===== config.mk =====
export PLATFORM = asap7
export DESIGN_NAME = key_entry_ctrl
export DESIGN_NICKNAME = d
export VERILOG_FILES = /design/src/rtl/key_entry_ctrl.sv
export SDC_FILE = /design/constraint.sdc
export NUM_CORES = 1
export LEC_CHECK = 0
export BUFFER_PORTS_ARGS = -buffer_cell BUFx2_ASAP7_75t_R
export CAP_MARGIN = 10
export CORE_MARGIN = 0.75
export CORE_UTILIZATION = 40
export CORNER = WC
export CTS_CLUSTER_DIAMETER = 30
export DETAILED_ROUTE_END_ITERATION = 7
export SLEW_MARGIN = 40
export SYNTH_ARGS = -nofsm -noshare
export SYNTH_HDL_FRONTEND = slang
export SYNTH_SLANG_ARGS = --single-unit

===== constraint.sdc =====
# times in ps, capacitances in fF
create_clock -name clk -period 2170 [get_ports clk]
set_input_delay 434 -clock clk [delete_from_list [all_inputs] [get_ports clk]]
set_output_delay 434 -clock clk [all_outputs]
set_load 2 [all_outputs]

===== src/rtl/key_entry_ctrl.sv =====
// key_entry_ctrl: keypad BCD entry FSM that decodes keys, edits the buffer and commits the value.
// Optional idle timeout is enabled by defining KEY_TIMEOUT_EN.
module key_entry_ctrl #(
   parameter int MAX_DIGITS     = 4,
   parameter int TIMEOUT_CYCLES = 50_000_000
) (
   input  logic        clk,
   input  logic        rst,
   input  logic        key_strobe,
   input  logic [7:0]  key_code,
   output logic [15:0] entry_buf,
   output logic [2:0]  digit_cnt,
   output logic        entry_active,
   output logic [15:0] value_bcd,
   output logic [13:0] value_bin,
   output logic        value_valid,
   output logic        key_err
);
   typedef enum logic [1:0] {IDLE, ENTRY, COMMIT} state_t;
   localparam logic [2:0] MAXD = 3'(MAX_DIGITS);
   state_t state;
   logic [1:0] row_idx, col_idx;
   logic [3:0] idx;
   logic valid, is_digit, timeout;
   logic [13:0] bin;
   always_comb begin
      row_idx = '0;
      col_idx = '0;
      for (int i = 0; i < 4; i++) begin
         if (!key_code[i+4]) row_idx = 2'(i);
         if (!key_code[i]) col_idx = 2'(i);
      end
   end
   assign valid    = $onehot(~key_code[7:4]) && $onehot(~key_code[3:0]);
   assign idx      = {row_idx, col_idx};
   assign is_digit = idx < 4'd10;
   assign bin = 14'(entry_buf[15:12]) * 14'd1000 + 14'(entry_buf[11:8]) * 14'd100
              + 14'(entry_buf[7:4]) * 14'd10 + 14'(entry_buf[3:0]);
`ifdef KEY_TIMEOUT_EN
   localparam int TW = TIMEOUT_CYCLES > 1 ? $clog2(TIMEOUT_CYCLES) : 1;
   logic [TW-1:0] tmo_cnt;
   assign timeout = state == ENTRY && tmo_cnt == TW'(TIMEOUT_CYCLES - 1);
   // Any well-formed key restarts the idle interval, including ignored keys.
   always_ff @(posedge clk or posedge rst) begin
      if (rst) tmo_cnt <= '0;
      else tmo_cnt <= (state != ENTRY || (key_strobe && valid) || timeout) ? '0 : tmo_cnt + 1'b1;
   end
`else
   assign timeout = 1'b0;
`endif
   always_ff @(posedge clk or posedge rst) begin
      if (rst) begin
         state        <= IDLE;
         entry_buf    <= '0;
         digit_cnt    <= '0;
         entry_active <= 1'b0;
         value_bcd    <= '0;
         value_bin    <= '0;
         value_valid  <= 1'b0;
         key_err      <= 1'b0;
      end else begin
         value_valid <= 1'b0;
         key_err     <= 1'b0;
         case (state)
            IDLE: begin
               if (key_strobe && !valid) key_err <= 1'b1;
               else if (key_strobe && is_digit) begin
                  entry_buf    <= {12'h0, idx};
                  digit_cnt    <= 3'd1;
                  entry_active <= 1'b1;
                  state        <= ENTRY;
               end
            end
            ENTRY: begin
               if (key_strobe && !valid) key_err <= 1'b1;
               else if (key_strobe && is_digit) begin
                  if (digit_cnt < MAXD) begin
                     entry_buf <= {entry_buf[11:0], idx};
                     digit_cnt <= digit_cnt + 3'd1;
                  end else key_err <= 1'b1;
               end else if (key_strobe && idx == 4'd10) begin
                  value_bcd    <= entry_buf;
                  value_bin    <= bin;
                  value_valid  <= 1'b1;
                  entry_buf    <= '0;
                  digit_cnt    <= '0;
                  entry_active <= 1'b0;
                  state        <= COMMIT;
               end else if (key_strobe && idx == 4'd12) begin
                  entry_buf <= {4'h0, entry_buf[15:4]};
                  digit_cnt <= digit_cnt - 3'd1;
                  if (digit_cnt == 3'd1) begin
                     entry_active <= 1'b0;
                     state        <= IDLE;
                  end
               end else if ((key_strobe && idx == 4'd11) || (!key_strobe && timeout)) begin
                  key_err      <= !key_strobe;
                  entry_buf    <= '0;
                  digit_cnt    <= '0;
                  entry_active <= 1'b0;
                  state        <= IDLE;
               end
            end
            default: state <= IDLE;
         endcase
      end
   end
endmodule


=== Yosys cells after proc, flatten, opt, wreduce, memory -nomap -nowiden ===
Cells that the tools add are included.

* Bits in registers: 54
* Bits of input ports: 11
* Output and inout bits: 52
* Word-level logic and storage cells: 111

* $add $sub $neg: 11
* Multiply operators: 3
* $lt $le $gt $ge: 2
* Equal/unequal tests: 15
* Muxes and demuxes: 54
* Bitwise gates (word level): 4
* Reduce and logical (&&, ||, !) cells: 14

{| class="wikitable"
|+ Operators with widths
! kind !! number
|-
| $mux 16 || 8
|-
| $pmux 16 s2 || 1
|-
| $mux 2 || 12
|-
| $mux 3 || 8
|-
| $mux 1 || 21
|-
| $add 14x11->14 || 1
|-
| $add 14x4->14 || 1
|-
| $add 14x8->14 || 1
|-
| $eq 4x4->1 const B || 3
|-
| $reduce_and 6->1 || 2
|-
| $mul 4x7->11 const B || 1
|-
| $eq 3x1->1 const B || 3
|-
| $mul 4x5->9 const B || 1
|-
| $add 1x1->2 || 4
|-
| $ne 2x2->1 const B || 4
|-
| $ne 4x4->1 const B || 2
|-
| $not 4->4 || 2
|-
| $mul 4x3->7 const B || 1
|-
| $reduce_and 7->1 || 1
|-
| $add 2x2->3 || 2
|-
| $logic_and 1x1->1 || 6
|-
| $pmux 3 s2 || 1
|-
| $ne 5x5->1 const B || 1
|-
| $lt 4x4->1 const B || 1
|-
| 12 further kinds || 15
|}

=== Longest topological paths before layout ===
Gate-level depths: netlist (run 1).

* Word-level depth: 11
* Mapped depth: 16
* Mapped depth without buffers: 14

=== Worst setup path after synthesis (run 1) ===
Ideal clock, no wire load.

* Path kind: input to register
* From: input port key_code[6]
* To: register entry_buf[3]
* Library setup time: 38.2 ps
* Data arrival time: 821.3 ps
* Required time: 2131.8 ps
* Slack: 1310.5 ps
* Stages on the path: 10
* Path buffers: 3
* Cells stage by stage: AND2x2 OA22x2 AO21x1 OA21x2 AO32x1 BUFx2 OR3x1 BUFx2 BUFx2 AOI21x1

* Longest elaborated chain between the ends: 9
* Elaborated cells between the ends (all ways): 31
* Those cells by class: 2 x add/sub; 1 x order compare; 9 x eq/ne; 10 x mux; 1 x bitwise; 8 x reduce/logical

{| class="wikitable"
|+ RTL lines
! element !! line !! RTL
|-
| start: declaration || 10 || <nowiki>input logic [7:0] key_code,</nowiki>
|-
| $not 4->4 or $mux 2 (tied branches) || 34, 30 ||
|-
| $add 1x1->2 (implied by the code) or $mux 2 (tied branches) || 34, 30 ||
|-
| $add 2x2->3 (implied by the code) or $eq 4x4->1 (tied branches) || 34, 89 ||
|-
| $eq 3x1->1 or $logic_and 1x1->1 (tied branches) || 34, 89 ||
|-
| $logic_and 1x1->1 or $mux 16 (tied branches) || 34, 89 ||
|-
| $logic_not 1->1 or $mux 16 (tied branches) || 66, 75, 81 ||
|-
| $logic_and 1x1->1 or $mux 16 (tied branches) || 66, 75, 76 ||
|-
| $ne 2x2->1 (no line) or $mux 16 (tied branches) || n/a ||
|-
| $reduce_and 6->1 (no line) or $pmux 16 s2 (tied branches) || n/a ||
|-
| end signal: assignment || 68 || <nowiki>entry_buf <= {12'h0, idx};</nowiki>
|-
| end signal: assignment || 78 || <nowiki>entry_buf <= {entry_buf[11:0], idx};</nowiki>
|-
| end signal: assignment || 90 || <nowiki>entry_buf <= {4'h0, entry_buf[15:4]};</nowiki>
|-
| end: declaration || 11 || <nowiki>output logic [15:0] entry_buf,</nowiki>
|}

Parallel ways exist; a longest one is shown, timed or not. The select of a mux whose other input is x is not followed.
A chain may end at the register's enable or synchronous reset.

=== Final worst setup path (run 1) ===
* From: register entry_buf[9]
* To: register value_bin[11]

* Longest elaborated chain between the ends: 4

{| class="wikitable"
|+ RTL lines
! element !! line !! RTL
|-
| $mul 4x5->9 || 37 || <nowiki>assign bin = 14'(entry_buf[15:12]) * 14'd1000 + 14'(entry_buf[11:8]) * 14'd100</nowiki>
|-
| $add 14x11->14 || 37 ||
|-
| $add 14x8->14 || 38 || <nowiki>+ 14'(entry_buf[7:4]) * 14'd10 + 14'(entry_buf[3:0]);</nowiki>
|-
| $add 14x4->14 || 38 ||
|-
| end signal: assignment || 83 || <nowiki>value_bin <= bin;</nowiki>
|-
| end: declaration || 15 || <nowiki>output logic [13:0] value_bin,</nowiki>
|}

No other way between the ends.

==> metrics.txt, run 1 <==
run status=completed; CTS Root Cell=BUFx4; gr usage total=8.08%; Iteration-0 DRC Markers=98; number of clock sinks=53; Initial Utilization=40.4%; fraction of registers with async set/reset=100%; vias in the first global route=4334; crit end category=register; die span in y=13.8 um; clock skew=8.21 ps; post-CTS setup repair buffer count=0; max_slew headroom=43.7%; Critical Path RT=2256 ps; drt first pass iters=3; period utilization=45.3%; synth unique cells=39; share of layout cells above drive strength 1=35.7%; Sum Neg Setup Slack=0 ps; Syn. warnings=1; Worst Path Max Fanout=10; worst hold-check path type=reg2reg; top routing layer used=M5; #FFs+latches synth=53; H-tree Lvls=2; final hold viol count=0; Slew @ Worst Pin=180 ps; # fillers=820; top post-synthesis cells by area=DFFASRHQNx1 (33%), OA21x2 (7.3%), NAND2x1 (5.8%); most frequent cells in the layout=INVx1 (70), BUFx2 (65), DFFASRHQNx1 (53), TIEHIx1 (53), OA21x2 (43); first-pass GRT wire length=2030 um; synthesized area=60.2 sq um; Synth Flop Type=DFFASRHQNx1; clk buf depth=2; commonest non-fill, non-tap cell in the layout=INVx1; post-synth top area cell=DFFASRHQNx1; Via Count=4402; num rows=45; post-route ant nets=0; Synth Instances=473; CP startpoint kind=register; TritonCTS buffer count=5; WL/cell=1.82 um; critical path cell sequence=FAx1 > FAx1 > OR4x1 > OA211x2 > OR4x1 > INVx1 > FAx1 > OR2x2 > AO22x1 > AND3x1 > OR4x1 > AND3x1; Fmax=1020 MHz; Post-route DRC=0; die area=190 sq um; Period minus WS final=982 ps; RSZ-0062 raised after global routing=no; # nets final=591; CTS tree=built; Antenna Cells=0; area fraction of the dominant cell type after synthesis=33.4%; Reg clk slew, reported paths=47 ps; Max Cap Viol=0; crit-path max cell delay=167 ps; Critical-path top delay cell=DFFASRHQNx1; WL M2=451 um; WP buf/inv=1; WL M4=70 um; largest net degree at the start of global routing=53; WS Path Type=reg2reg; die width=13.8 um; area of the core=149 sq um; Slew Viols, Final=0; detailed placement HPWL=916 um; Area Overhead vs Synth=13.9%; Clock Latency Late Sink=90 ps; M3 Routed Length=647 um; DR vias/cell=6.65; total grt overflow=0; kind of cell adding the most delay to the critical path=adder cells; final setup vio count=0; GPL Wtd Cong=0.553; post_cts resized=0; hold bufs inserted after CTS=0; Port Buffers=62; Synth Area per Inst=0.127 sq um; routed wire length=1200 um; sequential area share after synthesis=33.4%; Top Ports=63; Critical Path AT=1068 ps
-- synth_stat cells, drive strengths merged (3+ instances only) --
cell / number
BUF: 32
AND3: 17
AO32: 4
OA211: 19
OAI21: 14
AOI21: 14
AND2: 21
INV: 75
NOR2: 13
FA: 9
AND4: 6
NAND2: 40
OA21: 43
AOI211: 3
AO21: 26
XNOR2: 15
DFFASRHQN: 53
OR3: 29
AO22: 3
OR4: 5
OR2: 7
XOR2: 10
-- worst register-to-register path, stage delays in order (launching register included) --
cell         delay (ps)
DFFASRHQNx1         167
FAx1                163
FAx1                153
OR4x1                92
OA211x2              72
OR4x1                65
INVx1                24
FAx1                 40
OR2x2                49
AO22x1               38
AND3x1               30
OR4x1                59
AND3x1               27
-- path summary, 6_finish.rpt --
kind	start	endpoint	slack, ps	depth (start not counted)
max	entry_buf[9]	value_bin[11]	1188	12
min	entry_buf[0]	entry_buf[0]	89	1
max reg2reg	entry_buf[9]	value_bin[11]	1188	12
min reg2reg	entry_buf[0]	entry_buf[0]	89	1
max in group asynchronous	rst	value_bin[4]	1646	3
min in group asynchronous	rst	value_bcd[11]	363	2
-- logic make-up (layout without fill, tap and decap cells) --
family	Yosys count	in the layout	synth area share (%)
AO/OA/AOI/OAI	135	135	25.0
XOR/XNOR	25	25	6.68
adder cells (fa/ha/maj)	11	11	3.49
buffers and inverters	107	154	10.0
flip-flops	53	53	33.4
other	1	53	0.0726
AND/OR/NAND/NOR	141	141	21.4
-- metrics by stage --
step / setup slack [ps] / area [sq um] / util (%) / instances / hold WS [ps]
2_1_floorplan: 1310 / 62.5 / - / 525 / 85.2
3_3_place_gp: 1159 / 67.2 / 45.1 / 647 / 89.5
3_5_place_dp: 1156 / 67.7 / 45.4 / 652 / 89.4
4_1_cts: 1188 / 68.4 / 45.9 / 660 / 88.8
5_1_grt: 1143 / 68.6 / 46.0 / 662 / 93.0
6_report: 1188 / 68.6 / 46.0 / 662 / 89.0
-- layout make-up --
| cell class | count | area (sq um) | area share, % |
|---|---|---|---|
| clock buffer | 6 | 0.583 | 0.851 |
| inverter | 75 | 3.40 | 4.96 |
| tie | 53 | 2.32 | 3.38 |
| clock inverter | 2 | 0.175 | 0.255 |
| sequential | 53 | 20.1 | 29.3 |
| multi-input combinational | 312 | 34.1 | 49.7 |
| timing repair buffer | 71 | 5.31 | 7.74 |
| tap | 90 | 2.62 | 3.83 |
-- routing by layer --
metal,GRT usage (%),vias up
M1,-,1689
M6,0,0
M3,17.8,200
M2,17.1,2464
M5,2.09,0
M7,0,-
M4,2.10,49
-- flip-flops by register name, indices dropped and copies added (netlist names) --
register	flops
entry_buf	16
value_valid	1
digit_cnt	3
value_bin	13
value_bcd	16
entry_active	1
key_err	1
state	2
Power of run 1 is not shown: default switching activity piles up to over one toggle a cycle in this logic, so the estimate is an artifact.
==> inputs of run 2 (changes only) <==
==> constraint.sdc (replaced) <==
# times in ps, capacitances in fF
create_clock -name clk -period 900 [get_ports clk]
set_input_delay 180 -clock clk [delete_from_list [all_inputs] [get_ports clk]]
set_output_delay 180 -clock clk [all_outputs]
set_load 2 [all_outputs]
==> run 2 against run 1 <==
Effect of this change:
- via count grew 0.55%
- clock skew is essentially flat
- largest cell class unchanged
- routed wire length shrank 1.9%
- critical path depth is the same
- worst setup slack lost 1100 ps
- sequential cell count is the same
- non-clock buffer count grew 12
- first-iteration DRC count shrank 3.1%
- design area grew 1.5%
==> metrics.txt, run 2 (same netlist as run 1, synthesis figures left out) <==
worst hold-check path type=reg2reg; Critical Path AT=936 ps; GPL Wtd Cong=0.547; Via Count=4426; r2r setup slk=50 ps; Max Cap Viol=0; multi-input logic area=34.1 sq um; most frequent cells in the layout=BUFx2 (80), INVx1 (70), DFFASRHQNx1 (53), TIEHIx1 (53), OA21x2 (43); vias in the first global route=4247; Post-route DRC=0; # fillers=830; GRT M4 Usage=1.98%; post_cts resized=0; M3 Track Usage GR=17.4%; Area Overhead vs Synth=15.6%; Critical Path RT=986 ps; RSZ-0062 raised after global routing=no; WL/cell=1.75 um; commonest non-fill, non-tap cell in the layout=BUFx2; Top Ports=63; final setup vio count=0; CTS Root Cell=BUFx4; Reg clk slew, reported paths=38 ps; Hold Path Depth=1; TritonCTS buffer count=5; Antenna Cells=0; post-route ant nets=0; DR vias/cell=6.57; crit end category=register; Slew @ Worst Pin=170 ps; CTS tree=built; total grt overflow=0; max_slew headroom=46.8%; # nets final=603; top flop regs=entry_buf (16), value_bcd (16), value_bin (13); die area=190 sq um; routed wire length=1180 um; Fmax=1180 MHz; R2R depth=12; Sum Neg Setup Slack=0 ps; crit path from=entry_buf[9]; drt first pass iters=2; Port Buffers=62; detailed placement HPWL=934 um; die width=13.8 um; Iteration-0 DRC Markers=95; area of the core=149 sq um; Worst Path Max Fanout=5; RR Startpoint=entry_buf[9]; Period minus WS final=850 ps; WS Path Type=reg2reg; CP Capture Point=value_bin[11]; share of layout cells above drive strength 1=37.0%; clock skew=8.19 ps; Initial Utilization=40.4%; CP startpoint kind=register; H-tree Lvls=2; Global Route M2 Usage=15.9%; die span in y=13.8 um; R2R Path End=value_bin[11]; final hold viol count=0; first-pass GRT wire length=1950 um; Clock Latency Late Sink=89 ps; period utilization=94.5%; clk buf depth=2; grt peak-use layer=M3; gr usage total=7.82%; num rows=45; Reg area=20.1 sq um; run status=completed; Slew Viols, Final=0; largest net degree at the start of global routing=34; number of clock sinks=53
## run 2: changes by cell type in the layout (fill, tap and decap cells not counted), sizes merged
cell and delta:
BUF +14, INV -2
## run 2: repair_timing
| action | CTS | global route |
|---|---|---|
| setup buffers | 0 | 1 |
| endpoints found under the setup margin | 0 | 1 |
| hold buffers | 0 | 0 |
## run 2: worst min-delay path by stage
stage                       startpoint           end  slack, ps
final                     entry_buf[0]  entry_buf[0]         90
after global routing      entry_buf[0]  entry_buf[0]         99
after CTS                 entry_buf[0]  entry_buf[0]         90
after detailed placement  entry_buf[0]  entry_buf[0]         91
after global placement    entry_buf[0]  entry_buf[0]         91
after floorplan           entry_buf[0]  entry_buf[0]         85
## run 2: routing by layer
metal  routed length (um)  part of all wire [%]
M7                      0                     0
M2                    429                    36
M5                     38                   3.2
M4                     73                   6.2
M6                      0                     0
M3                    638                    54
## run 2: final cells by class
type,instances,share of cell area (%)
clock buffers,8,1.42
inverters,75,4.88
multi-input cells,312,48.9
flip-flops and latches,53,28.9
well taps,90,3.77
tie cells,53,3.33
repair buffers,83,8.78
## run 2: through the flow
| stage | utilization [%] | instances | hold slack, ps | setup WS (ps) | area (sq um) |
|---|---|---|---|---|---|
| after global placement | 45.9 | 663 | 90.8 | 38.9 | 68.3 |
| after floorplan | - | 525 | 85.2 | 58.6 | 62.5 |
| after CTS | 46.7 | 673 | 89.9 | 11.6 | 69.5 |
| after global routing | 46.7 | 674 | 98.6 | 15.3 | 69.6 |
| after detailed placement | 46.0 | 665 | 90.7 | 16.3 | 68.5 |
| final | 46.7 | 674 | 90.2 | 49.8 | 69.6 |
## run 2: worst max-delay path, cell delays in order (launching register included)
cell and delay [ps]:
DFFASRHQNx1 114, FAx1 126, FAx1 116, OR4x1 91
OA211x2 71, OR4x1 65, INVx1 23, FAx1 40
OR2x2 49, AO22x1 39, AND3x1 30, OR4x1 60
AND3x1 27
Power of run 2 is left out for the same reason.
==> inputs of run 3 (changes only) <==
--- a/config.mk
+++ b/config.mk
@@ -10,6 +10,7 @@
 export CORE_MARGIN = 0.75
 export CORE_UTILIZATION = 40
 export CORNER = WC
+export CTS_BUF_LIST = BUFx8_ASAP7_75t_R
 export CTS_CLUSTER_DIAMETER = 30
 export DETAILED_ROUTE_END_ITERATION = 7
 export SLEW_MARGIN = 40
==> run 3 against run 2 <==
Effect of this change:
- global-route usage hardly changed
- non-clock buffer count did not move
- sequential share of layout area hardly changed
- critical endpoint unchanged
- die area unchanged
- worst setup slack better by 1.7 ps
- register-to-register slack better by 2 ps
- final cell count is the same
==> metrics.txt, run 3 (same netlist as run 1, synthesis figures left out) <==
die span in y=13.8 um; area of the core=149 sq um; GPL Wtd Cong=0.547; top flop regs=entry_buf (16), value_bcd (16), value_bin (13); Slew @ Worst Pin=172 ps; Worst Path Max Fanout=5; first-pass GRT wire length=1950 um; drt first pass iters=3; H-tree Lvls=2; clk buf depth=2; TritonCTS buffer count=5; Reg clk slew, reported paths=25 ps; clock skew=4.54 ps; Top Ports=63; Sum Neg Setup Slack=0 ps; Port Buffers=62; Worst Setup Slack, final=51.4 ps; share of layout cells above drive strength 1=36.8%; DP Worst Slack=16.3 ps; gr usage total=7.83%; Initial Utilization=40.4%; # nets final=603; worst hold-check path type=reg2reg; WS Path Type=reg2reg; Clock Latency Late Sink=72 ps; run status=completed; multi-input logic area=34.1 sq um; Critical Path AT=915 ps; Period minus WS final=849 ps; WL M4=70 um; routed wire length=1180 um; post_cts resized=0; CP startpoint kind=register; RR Startpoint=entry_buf[9]; WL/cell=1.75 um; placed insts=665; num rows=45; post-route ant nets=0; # fillers=826; Post-route DRC=0; commonest non-fill, non-tap cell in the layout=BUFx2; most frequent cells in the layout=BUFx2 (79), INVx1 (71), DFFASRHQNx1 (53), TIEHIx1 (53), OA21x2 (43); post-CTS setup repair buffer count=0; crit path from=entry_buf[9]; Slew Viols, Final=0; Max Cap Viol=0; period utilization=94.3%; number of clock sinks=53; WL M2=433 um; RSZ-0062 raised after global routing=no; hold_sp=entry_buf[0]; Area Overhead vs Synth=15.6%; detailed placement HPWL=934 um; crit end category=register; Critical Path RT=967 ps; final hold viol count=0; Iteration-0 DRC Markers=97; DR vias/cell=6.54; max_slew headroom=46.1%; total grt overflow=0; Fmax=1180 MHz; r2r setup slk=51 ps; CTS Root Cell=BUFx8; Reg area=20.1 sq um; die width=13.8 um; hold bufs inserted after CTS=0; Via Count=4411; largest net degree at the start of global routing=34; final setup vio count=0; Final Non-Filler Cells=674; die area=190 sq um; CTS tree=built; vias in the first global route=4252; M3 Routed Length=639 um; final core occ=46.8%; Antenna Cells=0
## run 3: cell types whose count changed in the layout (fill, tap and decap cells not counted), sizes merged
cell / previous run / this run
BUF: 91 / 88
INV: 75 / 78
## run 3: worst paths after layout
check                                end  cells after the start
setup / recovery           value_bin[11]                     12
hold / removal              entry_buf[0]                      1
setup reg to reg           value_bin[11]                     12
hold reg to reg             entry_buf[0]                      1
max in group asynchronous  entry_buf[13]                      3
min in group asynchronous  value_bcd[11]                      2
## run 3: final cells by class
type	instances	area share (%)
clock buffer	5	1.26
tie	53	3.33
tap	90	3.77
sequential	53	28.9
multi-input combinational	312	48.9
inverter	75	4.88
clock inverter	3	0.230
timing repair buffer	83	8.77
## run 3: stage by stage
stage / hold WS (ps) / cell area [sq um]
after floorplan: 85.2 / 62.5
after global placement: 90.8 / 68.3
after detailed placement: 90.7 / 68.5
after CTS: 90.5 / 69.6
after global routing: 99.1 / 69.6
final: 90.8 / 69.6
## run 3: critical path, cell delays in order (launching register included)
cell	delay, ps
DFFASRHQNx1	111
FAx1	124
FAx1	116
OR4x1	91
OA211x2	71
OR4x1	65
INVx1	23
FAx1	40
OR2x2	48
AO22x1	39
AND3x1	30
OR4x1	60
AND3x1	27
## run 3: routing by layer
metal | GRT usage (%) | vias up | part of all wire [%]
M7 | 0 | - | 0
M6 | 0 | 0 | 0
M5 | 2.48 | 0 | 3.2
M4 | 1.91 | 44 | 5.9
M3 | 17.4 | 188 | 54
M2 | 16.0 | 2467 | 37
M1 | - | 1712 | -
Power of run 3 is left out for the same reason.
